## config.mk

```make
export PLATFORM = ihp-sg13g2
export DESIGN_NAME = esc_mem_arb
export DESIGN_NICKNAME = d
export VERILOG_FILES = /design/src/rtl/esc_mem_pkg.sv /design/src/rtl/esc_mem_tagpipe.sv /design/src/rtl/esc_mem_arb.sv
export SDC_FILE = /design/constraint.sdc
export NUM_CORES = 1
export LEC_CHECK = 0
export ABC_AREA = 1
export BUFFER_PORTS_ARGS = -buffer_cell sg13g2_buf_2
export CORE_ASPECT_RATIO = 0.9
export CORE_UTILIZATION = 50
export DETAILED_ROUTE_END_ITERATION = 16
export PLACE_DENSITY = 0.8
export SLEW_MARGIN = 20
export SYNTH_ARGS = -nofsm -noshare
export SYNTH_HDL_FRONTEND = slang
export SYNTH_SLANG_ARGS = --single-unit
```

## constraint.sdc

```tcl
create_clock -name clk -period 1.1 [get_ports clk]
set_input_delay 0.11 -clock clk [delete_from_list [all_inputs] [get_ports clk]]
set_output_delay 0.11 -clock clk [all_outputs]
set_load 0.01 [all_outputs]
```

## src/rtl/esc_mem_pkg.sv

```systemverilog
// Shared encodings and defaults for the ESC memory arbiter and its tag pipeline.
package esc_mem_pkg;

  localparam int AW_DEF       = 16;
  localparam int DW_DEF       = 8;
  localparam int RAM_LAT_DEF  = 2;
  localparam int MAX_WAIT_DEF = 8;

  typedef enum logic [1:0] {
    OWN_NONE = 2'd0,
    OWN_ECAT = 2'd1,
    OWN_PDI  = 2'd2
  } own_e;

  localparam logic ST_IDLE  = 1'b0;
  localparam logic ST_FRAME = 1'b1;

  typedef struct packed {
    logic vld;
    own_e owner;
    logic rd;
  } tag_t;

endpackage

```

## src/rtl/esc_mem_tagpipe.sv

```systemverilog
// Shift register that follows each RAM access until its data returns, so the
// completion stage knows who issued it and whether it was a read.
module esc_mem_tagpipe
  import esc_mem_pkg::*;
#(
  parameter int DEPTH = 3
) (
  input  logic       clk,
  input  logic       rst,
  input  logic       vld_i,
  input  logic [1:0] owner_i,
  input  logic       rd_i,
  output logic       vld_o,
  output logic [1:0] owner_o,
  output logic       rd_o
);

  tag_t pipe_q [DEPTH];

  always_ff @(posedge clk) begin
    if (rst) begin
      for (int i = 0; i < DEPTH; i++) pipe_q[i] <= '0;
    end else begin
      pipe_q[0] <= '{vld: vld_i, owner: own_e'(owner_i), rd: rd_i};
      for (int i = 1; i < DEPTH; i++) pipe_q[i] <= pipe_q[i-1];
    end
  end

  assign vld_o   = pipe_q[DEPTH-1].vld;
  assign owner_o = pipe_q[DEPTH-1].owner;
  assign rd_o    = pipe_q[DEPTH-1].rd;

endmodule

```

## src/rtl/esc_mem_arb.sv

```systemverilog
// Single-port RAM arbiter: the ECAT datagram port has priority, the PDI port is
// served in ECAT gaps and force-granted after MAX_WAIT lost cycles.
//
// state | meaning
// IDLE  | no ECAT frame open
// FRAME | sof granted, waiting for eof
module esc_mem_arb
  import esc_mem_pkg::*;
#(
  parameter int AW       = AW_DEF,
  parameter int DW       = DW_DEF,
  parameter int RAM_LAT  = RAM_LAT_DEF,
  parameter int MAX_WAIT = MAX_WAIT_DEF
) (
  input  logic          clk,
  input  logic          rst,
  input  logic          ecat_sof,
  input  logic          ecat_eof,
  input  logic          ecat_valid,
  input  logic          ecat_read,
  input  logic [AW-1:0] ecat_addr,
  input  logic [DW-1:0] ecat_wdata,
  output logic [DW-1:0] ecat_rdata,
  output logic          ecat_ready,
  input  logic          pdi_req,
  input  logic          pdi_we,
  input  logic [AW-1:0] pdi_addr,
  input  logic [DW-1:0] pdi_wdata,
  output logic [DW-1:0] pdi_rdata,
  output logic          pdi_ack,
  output logic          ram_en,
  output logic          ram_we,
  output logic [AW-1:0] ram_addr,
  output logic [DW-1:0] ram_wdata,
  input  logic [DW-1:0] ram_rdata,
  output logic          frame_active,
  output logic          frame_err
);

  localparam int WW = $clog2(MAX_WAIT + 1);
  localparam logic [WW-1:0] WAIT_SAT = WW'(MAX_WAIT);

  logic          ecat_busy_q, ecat_busy_d;
  logic          pdi_busy_q, pdi_busy_d;
  logic [WW-1:0] wait_q, wait_d;
  logic          frame_q, frame_d;
  logic          frame_err_q, frame_err_d;

  logic          ram_en_q, ram_en_d;
  logic          ram_we_q, ram_we_d;
  logic [AW-1:0] ram_addr_q, ram_addr_d;
  logic [DW-1:0] ram_wdata_q, ram_wdata_d;

  logic          ecat_ready_q, ecat_ready_d;
  logic [DW-1:0] ecat_rdata_q, ecat_rdata_d;
  logic          pdi_ack_q, pdi_ack_d;
  logic [DW-1:0] pdi_rdata_q, pdi_rdata_d;

  logic          ecat_elig, pdi_elig;
  logic          grant_ecat, grant_pdi;
  logic [1:0]    tag_owner;
  logic          tag_rd;
  logic          tp_vld, tp_rd;
  logic [1:0]    tp_owner;
  logic          ecat_done, pdi_done;

  assign ecat_elig  = ecat_valid & ~ecat_busy_q;
  assign pdi_elig   = pdi_req & ~pdi_busy_q;
  assign grant_pdi  = pdi_elig & ((wait_q == WAIT_SAT) | ~ecat_elig);
  assign grant_ecat = ecat_elig & ~grant_pdi;

  // Busy drops on the edge that closes the completion cycle.
  assign ecat_busy_d = grant_ecat | (ecat_busy_q & ~ecat_ready_q);
  assign pdi_busy_d  = grant_pdi | (pdi_busy_q & ~pdi_ack_q);

  always_comb begin
    wait_d = wait_q;
    if (!pdi_req || grant_pdi) begin
      wait_d = '0;
    end else if (pdi_elig && (wait_q != WAIT_SAT)) begin
      wait_d = wait_q + WW'(1);
    end
  end

  always_comb begin
    frame_d     = frame_q;
    frame_err_d = 1'b0;
    if (grant_ecat) begin
      frame_err_d = ecat_sof & (frame_q == ST_FRAME);
      if (ecat_eof) begin
        frame_d = ST_IDLE;
      end else if (ecat_sof) begin
        frame_d = ST_FRAME;
      end
    end
  end

  always_comb begin
    ram_en_d    = grant_ecat | grant_pdi;
    ram_we_d    = ram_we_q;
    ram_addr_d  = ram_addr_q;
    ram_wdata_d = ram_wdata_q;
    tag_owner   = OWN_NONE;
    tag_rd      = 1'b0;
    if (grant_pdi) begin
      ram_we_d    = pdi_we;
      ram_addr_d  = pdi_addr;
      ram_wdata_d = pdi_wdata;
      tag_owner   = OWN_PDI;
      tag_rd      = ~pdi_we;
    end else if (grant_ecat) begin
      ram_we_d    = ~ecat_read;
      ram_addr_d  = ecat_addr;
      ram_wdata_d = ecat_wdata;
      tag_owner   = OWN_ECAT;
      tag_rd      = ecat_read;
    end
  end

  esc_mem_tagpipe #(
    .DEPTH (RAM_LAT + 1)
  ) u_tagpipe (
    .clk     (clk),
    .rst     (rst),
    .vld_i   (ram_en_d),
    .owner_i (tag_owner),
    .rd_i    (tag_rd),
    .vld_o   (tp_vld),
    .owner_o (tp_owner),
    .rd_o    (tp_rd)
  );

  // The last tag stage lines up with the cycle RAM data is valid.
  assign ecat_done = tp_vld & (tp_owner == OWN_ECAT);
  assign pdi_done  = tp_vld & (tp_owner == OWN_PDI);

  always_comb begin
    ecat_ready_d = ecat_done;
    pdi_ack_d    = pdi_done;
    ecat_rdata_d = (ecat_done && tp_rd) ? ram_rdata : ecat_rdata_q;
    pdi_rdata_d  = (pdi_done && tp_rd) ? ram_rdata : pdi_rdata_q;
  end

  always_ff @(posedge clk) begin
    if (rst) begin
      ecat_busy_q  <= 1'b0;
      pdi_busy_q   <= 1'b0;
      wait_q       <= '0;
      frame_q      <= ST_IDLE;
      frame_err_q  <= 1'b0;
      ram_en_q     <= 1'b0;
      ram_we_q     <= 1'b0;
      ram_addr_q   <= '0;
      ram_wdata_q  <= '0;
      ecat_ready_q <= 1'b0;
      ecat_rdata_q <= '0;
      pdi_ack_q    <= 1'b0;
      pdi_rdata_q  <= '0;
    end else begin
      ecat_busy_q  <= ecat_busy_d;
      pdi_busy_q   <= pdi_busy_d;
      wait_q       <= wait_d;
      frame_q      <= frame_d;
      frame_err_q  <= frame_err_d;
      ram_en_q     <= ram_en_d;
      ram_we_q     <= ram_we_d;
      ram_addr_q   <= ram_addr_d;
      ram_wdata_q  <= ram_wdata_d;
      ecat_ready_q <= ecat_ready_d;
      ecat_rdata_q <= ecat_rdata_d;
      pdi_ack_q    <= pdi_ack_d;
      pdi_rdata_q  <= pdi_rdata_d;
    end
  end

  assign ram_en       = ram_en_q;
  assign ram_we       = ram_we_q;
  assign ram_addr     = ram_addr_q;
  assign ram_wdata    = ram_wdata_q;
  assign ecat_ready   = ecat_ready_q;
  assign ecat_rdata   = ecat_rdata_q;
  assign pdi_ack      = pdi_ack_q;
  assign pdi_rdata    = pdi_rdata_q;
  assign frame_active = (frame_q == ST_FRAME);
  assign frame_err    = frame_err_q;

endmodule
```

==> results of run 1 <==
## synth_stat cells
| cell type | count | area, sq um |
|---|---|---|
| a21oi_2 | 1 | 14.5 |
| nor3_2 | 1 | 16.3 |
| buf_1 | 12 | 87.1 |
| nor2b_2 | 2 | 25.4 |
| nor4_1 | 1 | 10.9 |
| nor2_1 | 9 | 65.3 |
| buf_2 | 3 | 27.2 |
| inv_2 | 1 | 7.26 |
| a21oi_1 | 22 | 200 |
| o21ai_1 | 16 | 145 |
| nand2_2 | 2 | 21.8 |
| nor2b_1 | 8 | 72.6 |
| buf_8 | 1 | 23.6 |
| nand3_1 | 52 | 472 |
| nand4_1 | 1 | 10.9 |
| nand2_1 | 58 | 421 |
| buf_4 | 2 | 29.0 |
| inv_1 | 51 | 278 |
| dfrbpq_1 | 63 | 3090 |
| nand2b_1 | 26 | 236 |
| and2_1 | 1 | 9.07 |
| tiehi | 1 | 7.26 |
| nor3_1 | 8 | 72.6 |
## final timing paths
check                     startpoint           end  slack [ns]  cells past startpoint
max                      ecat_busy_q   ram_addr[4]         0.1                      7
min                     ram_rdata[6]  pdi_rdata[6]        0.02                      3
max reg2reg              ecat_busy_q   ram_addr[4]         0.1                      7
min reg2reg  u_tagpipe.pipe_q[0][10]    ecat_ready        0.25                      1
## kinds of logic after synthesis
family	synth area share
buffers and inverters	0.0846
AOI/OAI and AO/OA	0.0673
other	0.00136
DFF	0.578
and+or+nand+nor	0.269
## flip-flops by register name, summed over array words and instances (netlist names)
signal	count
ecat_busy_q	1
wait_q	4
ecat_rdata	8
ram_wdata	8
pdi_rdata	8
u_tagpipe.pipe_q	12
ram_we	1
pdi_busy_q	1
ram_addr	16
frame_err	1
ecat_ready	1
pdi_ack	1
frame_active	1
## final cells by class
cell class                 count  area (sq um)
tie                           63           457
timing repair buffer         158          1540
clock inverter                 1          5.44
sequential                    63          3090
inverter                      52           285
multi-input combinational    208          1800
clock buffer                  17           392
fill                         472          2690
## power groups by stage
stage	combinational, mW	sequential, mW	clock [mW]
2_1_floorplan	0.226	3.33	0
5_1_grt	0.571	3.30	1.82
4_1_cts	0.499	3.29	1.74
3_5_place_dp	0.471	3.32	0
3_3_place_gp	0.462	3.31	0
6_report	0.516	3.29	1.70
## per-stage QoR
| step | area [sq um] | power, mW | setup slack, ns | util | std cells |
|---|---|---|---|---|---|
| after floorplan | 5790 | 3.55 | 0.200 | - | 404 |
| after global placement | 6920 | 3.78 | 0.0696 | 0.675 | 529 |
| after detailed placement | 6920 | 3.79 | 0.0384 | 0.675 | 529 |
| after CTS | 7510 | 5.53 | 0.0287 | 0.733 | 559 |
| after global routing | 7560 | 5.69 | -0.0350 | 0.738 | 562 |
| final | 7560 | 5.51 | 0.0967 | 0.738 | 562 |
## what timing repair did
item | CTS | global route
setup buffers | 0 | 3
setup endpoints to repair | 0 | 23
hold buffers | 12 | 0
hold endpoints to repair | 17 | 0
resized for setup | 0 | 11
## routing by layer
layer,global-route usage,share of wire,vias up
Metal5,0,0,-
Metal4,0,0.011,0
Metal3,0.132,0.43,33
Metal2,0.205,0.56,1161
Metal1,-,-,1508
## worst max-delay path, cell delays in order (launching register included)
cell	delay [ns]
dfrbpq_1	0.18
nor2b_2	0.11
inv_1	0.09
a21oi_2	0.14
buf_8	0.12
buf_4	0.11
nand3_1	0.10
nand2_1	0.04
==> summary.md, run 1 <==
| Metric | Value |
|---|---|
| Status | `complete, but fails checks` |
| Failing checks | `fanout limit` |
| Hold WC Path Type | `primary input to register` |
| Fin. Hold Viols | `0` |
| Number of H-tree levels | `4` |
| Initial antenna violation count | `0` |
| DIE WIDTH | `between 100 and 150 um` |
| Reg clk slew, reported paths | `0.03 ns` |
| Pwr Density | `approximately 730 nW/um^2` |
| Yosys warns | `2` |
| Num CTS Buffers | `17` |
| Die area | `approximately 19000 sq um` |
| CP Capture Type | `register` |
| Clock latency on the worst-skew pair | `between 0.3 and 0.4 ns` |
| Port bufs | `109` |
| Clock share of power | `0.309` |
| Crit path launch type | `register` |
| Worst hold slack | `0.0168 ns` |
| Fraction of layout cells with a size suffix above 1 | `0.269` |
| Worst EP arrival | `1.21 ns` |
| Most frequent cells in the layout | `buf_2, dfrbpq_1, tiehi` |
| Initial drt markers | `123` |
| Total GRT Usage | `0.0824` |
| Clock Skew | `0.00381 ns` |
| Area Growth Syn to Fin | `41.7%` |
| WL Metal4 | `131 um` |
| Routed length on Metal2 | `6390 um` |
| Fin crit share | `0.912` |
| Combinational Power Share | `0.094` |
| DIE HEIGHT | `133 um` |
| Slew Limit Fails | `0` |
| CTS tree | `built` |
| Synth unique cells | `23` |
| Routability congestion estimate | `roughly 0.57` |
| Switching Share | `0.165` |
| CORE AREA | `10300 sq um` |
| Synthesized area | `approximately 5300 sq um` |
| Most common cell after layout, fill and taps aside | `buf_2` |
| CTS Buffer Depth | `2` |
| Via-to-Cell Ratio | `between 4 and 5` |
| Num rows | `25` |
| Total wire length | `11400 um` |
| Final antenna-violating net count | `0` |
| DRT Pass-1 Iters | `4` |
| Sequential power share | `0.597` |
| Leak | `218 nW` |
| Synthesized instance count | `342` |
| Total of max-cap violations | `0` |
| Post-DP HPWL | `9110 um` |
| Vias post-DR | `2702` |
| FMAX | `between 900 and 1000 MHz` |
| WP data required | `1.31 ns` |
| Slew headroom | `0.890` |
| VDD IR max | `6680 uV` |
| Initial Utilization | `0.521` |
| Clock Sink Count | `63` |
| Clk root buf | `buf_4` |
| Setup violations, final | `0` |
| Net Switching | `908 uW` |
| Routed WL per cell | `around 20 um` |
| N_diodes | `0` |
| Max-fanout violation count | `1` |
| WS Path Type | `register to register` |
| Nets | `627` |
| Setup tns final | `0 ns` |
| Vias in the first global route | `2818` |
| Worst Tran Pin Value | `around 0.28 ns` |
| Seq/Total Area, Yosys | `0.578` |
| Global route total overflow | `0` |
| DR WL Metal3 | `4890 um` |
| # Taps | `0` |
| IO Pins | `110` |
| Pint | `4.60 mW` |
| First-pass GRT wire length | `17400 um` |
| #FFs+latches synth | `63` |
| DRC | `0` |
| Syn_area_per_cell | `between 15 and 20 sq um` |
| Minimum clock period | `1.00 ns` |
| Largest net degree at the start of global routing | `17` |
| CP Max Fanout | `8` |
Power figures use the tool's default switching activity.
==> run 2: changes to the inputs <==
--- a/config.mk
+++ b/config.mk
@@ -6,11 +6,12 @@
 export NUM_CORES = 1
 export LEC_CHECK = 0
 export ABC_AREA = 1
-export BUFFER_PORTS_ARGS = -buffer_cell sg13g2_buf_2
 export CORE_ASPECT_RATIO = 0.9
 export CORE_UTILIZATION = 50
 export DETAILED_ROUTE_END_ITERATION = 16
-export PLACE_DENSITY = 0.8
+export DONT_BUFFER_PORTS = 1
+export PLACE_DENSITY = 0.68
+export REMOVE_ABC_BUFFERS = 1
 export SLEW_MARGIN = 20
 export SYNTH_ARGS = -nofsm -noshare
 export SYNTH_HDL_FRONTEND = slang
==> summary.md, run 2 (synthesis gave the netlist of run 1 again) <==
| Metric | Value |
|---|---|
| Num rows | `25` |
| Area Growth Syn to Fin | `38.3%` |
| Reg clk slew, reported paths | `0.03 ns` |
| Max reg flops | `16` |
| Crit. path cell count | `9` |
| Nets | `570` |
| Number of H-tree levels | `4` |
| DR WL Metal3 | `5130 um` |
| Clock Skew | `0.00509 ns` |
| # Taps | `0` |
| Port bufs | `0` |
| Hold Crit Depth | `3` |
| First-pass GRT wire length | `17900 um` |
| DRT Pass-1 Iters | `4` |
| FMAX | `between 900 and 1000 MHz` |
| Largest net degree at the start of global routing | `17` |
| Fin. Hold Viols | `0` |
| Die area | `between 15000 and 20000 sq um` |
| Initial drt markers | `247` |
| Setup violations, final | `0` |
| Hold WC Path Type | `primary input to register` |
| Worst EP arrival | `1.23 ns` |
| Post-route cell area | `7380 sq um` |
| Crit path launch type | `register` |
| WS Path Type | `register to register` |
| N_diodes | `0` |
| Max-fanout violation count | `1` |
| CP most frequent cell | `nand2_2` |
| Pre-CTS setup slack | `0.0584 ns` |
| Pwr Density | `744 nW/um^2` |
| DIE HEIGHT | `133 um` |
| CP Capture Type | `register` |
| CTS Buffer Depth | `2` |
| WP data required | `1.31 ns` |
| Minimum clock period | `slightly above 1 ns` |
| Clock latency on the worst-skew pair | `0.33 ns` |
| Final antenna-violating net count | `0` |
| VDD IR max | `8950 uV` |
| Fin crit share | `0.925` |
| Worst Tran Pin Value | `0.290 ns` |
| Routed WL per cell | `23.6 um` |
| Num CTS Buffers | `17` |
| DIE WIDTH | `144 um` |
| Failing checks | `fanout limit` |
| DRC | `0` |
| Slew Limit Fails | `0` |
| Most frequent cells in the layout | `dfrbpq_1, tiehi, dlygate4sd3_1` |
| Finished Core Util | `0.720` |
| Global-route Metal2 utilization | `0.219` |
| Initial Utilization | `0.521` |
| Post-DP HPWL | `8080 um` |
| Initial antenna violation count | `0` |
| RR Startpoint | `wait_q[3]` |
| Total GRT Usage | `0.0863` |
| Clk root buf | `buf_4` |
| CTS tree | `built` |
| Final worst slack | `0.0822 ns` |
| Leak | `between 200 and 250 nW` |
| Placed Area | `5850 sq um` |
| Status | `complete, but fails checks` |
| Reg-to-reg endpoint | `ram_addr[8]` |
| CP Max Fanout | `8` |
| Slew headroom | `0.885` |
| Slowest CP cell | `dfrbpq_1` |
| Grt Metal4 use | `0.00214` |
| Crit path cell chain | `inv_1 -> nor2_2 -> nand2_2 -> nand2_2 -> nand2_2 -> buf_4 -> nand2b_1 -> nand3_1 -> nand2_1` |
| Metal3 Use GR | `0.133` |
| Vias post-DR | `2634` |
| Routed length on Metal2 | `6220 um` |
| Worst path max stage delay | `0.18 ns` |
| Vias in the first global route | `2577` |
| WL Metal4 | `between 500 and 600 um` |
| Crit path launch | `wait_q[3]` |
| Via-to-Cell Ratio | `approximately 5.2` |
| CP Buf/Inv Count | `2` |
| Top delay family on crit path | `simple AND/OR/NAND/NOR gates` |
| Total wire length | `around 12000 um` |
| CORE AREA | `10300 sq um` |
| Routability congestion estimate | `0.561` |
| IO Pins | `110` |
| Crit path to | `ram_addr[8]` |
| Clock Sink Count | `63` |
| R2r setup slk | `0.08 ns` |
| Total of max-cap violations | `0` |
| Global route total overflow | `0` |
| # fillers | `469` |
| FF-to-FF path depth | `9` |
| Fraction of layout cells with a size suffix above 1 | `0.0832` |
| Busiest grt layer | `Metal2` |
[run 2: area by class of cell]
| class | instances | area, sq um | share of cell area |
|---|---|---|---|
| Inverter | 52 | 285 | 0.0386 |
| Clock inverter | 1 | 5.44 | 0.000737 |
| Tie cell | 63 | 457 | 0.0619 |
| Multi-Input combinational cell | 208 | 1800 | 0.244 |
| Sequential cell | 63 | 3090 | 0.418 |
| Timing Repair Buffer | 101 | 1350 | 0.183 |
| Clock buffer | 17 | 392 | 0.0531 |
[run 2: repair_timing]
action | CTS | global route
endpoints found under the setup margin | 0 | 28
hold buffers | 59 | 2
gates resized for setup | 0 | 13
setup buffers | 0 | 9
hold endpoints to repair | 62 | 2
[run 2: power by group]
part | switching [mW] | internal, mW
sequential | 0.0756 | 3.25
clock | 0.614 | 1.10
combinational | 0.219 | 0.238
[run 2: worst register-to-register path, stage delays in order (launching register included)]
cell and delay, ns:
dfrbpq_1 0.18, inv_1 0.05, nor2_2 0.06, nand2_2 0.07, nand2_2 0.07, nand2_2 0.13
buf_4 0.14, nand2b_1 0.05, nand3_1 0.09, nand2_1 0.05
[run 2: per-stage QoR]
step / hold WS, ns / TNS, ns / power [mW] / std cells
2_1_floorplan: 0.163 / -2.92 / 3.52 / 386
3_3_place_gp: 0.173 / 0 / 3.62 / 415
3_5_place_dp: 0.174 / 0 / 3.63 / 415
4_1_cts: 0.000451 / 0 / 5.48 / 492
5_1_grt: 0.0102 / -0.0369 / 5.69 / 505
6_report: 0.0164 / 0 / 5.49 / 505
[run 2: worst min-delay path by stage]
stage,startpoint,end,slack [ns]
after floorplan,rst,ecat_busy_q,0.16
after detailed placement,rst,u_tagpipe.pipe_q[0][9],0.17
after global placement,rst,u_tagpipe.pipe_q[0][7],0.17
final,ecat_valid,u_tagpipe.pipe_q[0][0],0.02
after CTS,pdi_addr[6],ram_addr[6],0.0005
after global routing,pdi_addr[6],ram_addr[6],0.01
[run 2: metal layers]
| metal | vias up | part of all wire |
|---|---|---|
| Metal3 | 92 | 0.43 |
| Metal4 | 0 | 0.045 |
| Metal5 | - | 0 |
| Metal2 | 1141 | 0.52 |
| Metal1 | 1401 | - |
==> run 3: changes to the inputs <==
--- a/config.mk
+++ b/config.mk
@@ -5,12 +5,14 @@
 export SDC_FILE = /design/constraint.sdc
 export NUM_CORES = 1
 export LEC_CHECK = 0
-export ABC_AREA = 1
+export CELL_PAD_IN_SITES_DETAIL_PLACEMENT = 0
+export CELL_PAD_IN_SITES_GLOBAL_PLACEMENT = 1
 export CORE_ASPECT_RATIO = 0.9
-export CORE_UTILIZATION = 50
+export CORE_UTILIZATION = 48
+export CTS_BUF_LIST = sg13g2_buf_16
 export DETAILED_ROUTE_END_ITERATION = 16
 export DONT_BUFFER_PORTS = 1
-export PLACE_DENSITY = 0.68
+export PLACE_DENSITY_LB_ADDON = 0.1
 export REMOVE_ABC_BUFFERS = 1
 export SLEW_MARGIN = 20
 export SYNTH_ARGS = -nofsm -noshare
==> summary.md, run 3 <==
| Metric | Value |
|---|---|
| Status | `complete, but fails checks` |
| Failing checks | `fanout limit` |
| Final antenna-violating net count | `0` |
| DR WL Metal3 | `between 5000 and 6000 um` |
| Via-to-Cell Ratio | `between 5 and 6` |
| Synth unique cells | `29` |
| Fin crit share | `0.924` |
| Total GRT Usage | `0.0804` |
| CORE AREA | `11000 sq um` |
| Die area | `20000 sq um` |
| Slew Limit Fails | `0` |
| Crit path launch type | `register` |
| RR Startpoint | `wait_q[2]` |
| Synthesized instance count | `between 300 and 400` |
| N_diodes | `0` |
| First-pass GRT wire length | `17300 um` |
| Finished Core Util | `0.648` |
| Top Layer Used | `Metal5` |
| RSZ-0062 raised after global routing | `false` |
| CP Max Fanout | `6` |
| Most frequent cells in the layout | `nand3_1, dfrbpq_1, tiehi` |
| Post-DP HPWL | `8900 um` |
| Pwr Density | `937 nW/um^2` |
| Clock Skew | `0.00384 ns` |
| WP data required | `1.17 ns` |
| CTS tree | `built` |
| Worst Tran Pin Value | `0.241 ns` |
| FMAX | `984 MHz` |
| Fraction of layout cells with a size suffix above 1 | `0.0998` |
| Main area contributors after synthesis | `dfrbpq_1, nand3_1, nand2_1, nand4_1, a21oi_1` |
| Max reg flops | `16` |
| Leak | `292 nW` |
| Number of H-tree levels | `4` |
| Hold WC Path Type | `primary input to register` |
| Multi-input logic area | `2100 sq um` |
| Global route total overflow | `0` |
| DRT Pass-1 Iters | `4` |
| Sequential Area | `3090 sq um` |
| Top cells by count, synth | `nand3_1, dfrbpq_1, nand2_1` |
| Seq/Total Area, Yosys | `0.567` |
| Fin. Hold Viols | `0` |
| Top_reg_cell synth | `dfrbpq_1` |
| Syn_area_per_cell | `16.9 sq um` |
| WS Path Type | `register to register` |
| Reg clk slew, reported paths | `around 0.020 ns` |
| Total wire length | `between 10000 and 15000 um` |
| Hold Crit Start | `ram_rdata[3]` |
| Minimum clock period | `1.02 ns` |
| DRC | `0` |
| Most common cell after layout, fill and taps aside | `nand3_1` |
| #FFs+latches synth | `63` |
| DIE WIDTH | `around 150 um` |
| Num CTS Buffers | `17` |
| Routed WL per cell | `26.3 um` |
| VDD IR max | `10100 uV` |
| Worst hold slack | `roughly 0.016 ns` |
| Vias post-DR | `2536` |
| Yosys top cell area share | `0.567` |
| Initial drt markers | `180` |
| CP Capture Type | `register` |
| Slew headroom | `0.904` |
| Initial antenna violation count | `0` |
| Crit path launch | `wait_q[2]` |
| Port bufs | `0` |
| Routability congestion estimate | `around 0.56` |
| Setup violations, final | `0` |
| Yosys top cell by area | `dfrbpq_1` |
| WL Metal4 | `approximately 330 um` |
| Num rows | `26` |
| Vias in the first global route | `between 2k and 3k` |
| Setup tns final | `0 ns` |
| Largest net degree at the start of global routing | `30` |
| Worst EP arrival | `1.08 ns` |
| Clock Sink Count | `63` |
| CTS Buffer Depth | `2` |
| Area Growth Syn to Fin | `30.7%` |
| Initial Utilization | `0.495` |
| DIE HEIGHT | `136 um` |
| # fillers | `522` |
| Total of max-cap violations | `0` |
| IO Pins | `110` |
| Nets | `506` |
| Yosys warns | `2` |
| Top-count cell post-synth | `nand3_1` |
| Clock latency on the worst-skew pair | `0.21 ns` |
| Max-fanout violation count | `1` |
| Synthesized area | `5450 sq um` |
| Routed length on Metal2 | `6050 um` |
| Clk root buf | `buf_16` |
| # Taps | `0` |
## run 3: cell type report
type / instances / share of cell area
clock buffers: 17 / 0.108
inverters: 4 / 0.00306
tie cells: 63 / 0.0642
flip-flops and latches: 63 / 0.434
clock inverters: 1 / 0.000765
repair buffers: 61 / 0.0948
multi-input cells: 232 / 0.295
## run 3: power breakdown
part	switching (mW)	internal, mW	total [mW]
logic	0.161	0.143	0.303
registers	0.0749	3.26	3.34
clock network	0.802	2.23	3.03
total	1.04	5.63	6.67
## run 3: final timing paths
kind	end	slack (ns)	cells after the start
max	frame_active	0.08	5
min	ecat_rdata[3]	0.02	2
max reg2reg	frame_active	0.08	5
min reg2reg	u_tagpipe.pipe_q[0][10]	0.25	1
## run 3: per-layer routing
metal,GRT usage,vias up
Metal1,-,1353
Metal2,0.205,1126
Metal3,0.123,55
Metal4,0.00620,2
Metal5,0,-
## run 3: kinds of logic after synthesis
family | synth area share
AND/OR/NAND/NOR | 0.335
flip-flops | 0.567
AO/OA/AOI/OAI | 0.0450
buffers and inverters | 0.0470
XOR/XNOR | 0.00533
other | 0.00133
## run 3: timing repair
| action | CTS | global route |
|---|---|---|
| hold buffers | 8 | 4 |
| pin swaps | 0 | 4 |
| endpoints found under the setup margin | 1 | 22 |
| endpoints found under the hold margin | 30 | 4 |
| setup buffers | 0 | 5 |
| gates resized for setup | 1 | 8 |
## run 3: worst max-delay path, cell delays in order, from the launching register on
cell and delay (ns):
dfrbpq_1 0.19, nand2b_2 0.13, or3_1 0.17, buf_1 0.13, and2_1 0.10, a221oi_1 0.14
## run 3: per-stage QoR
step                setup slack, ns  power, mW  cells  cell area, sq um
finish                       0.0840       6.67    441              7120
detailed placement           0.0166       3.61    401              6030
global placement             0.0628       3.61    401              6030
global route                0.00567       6.88    441              7120
CTS                          0.0215       6.68    427              6940
floorplan                    -0.306       3.49    362              5660
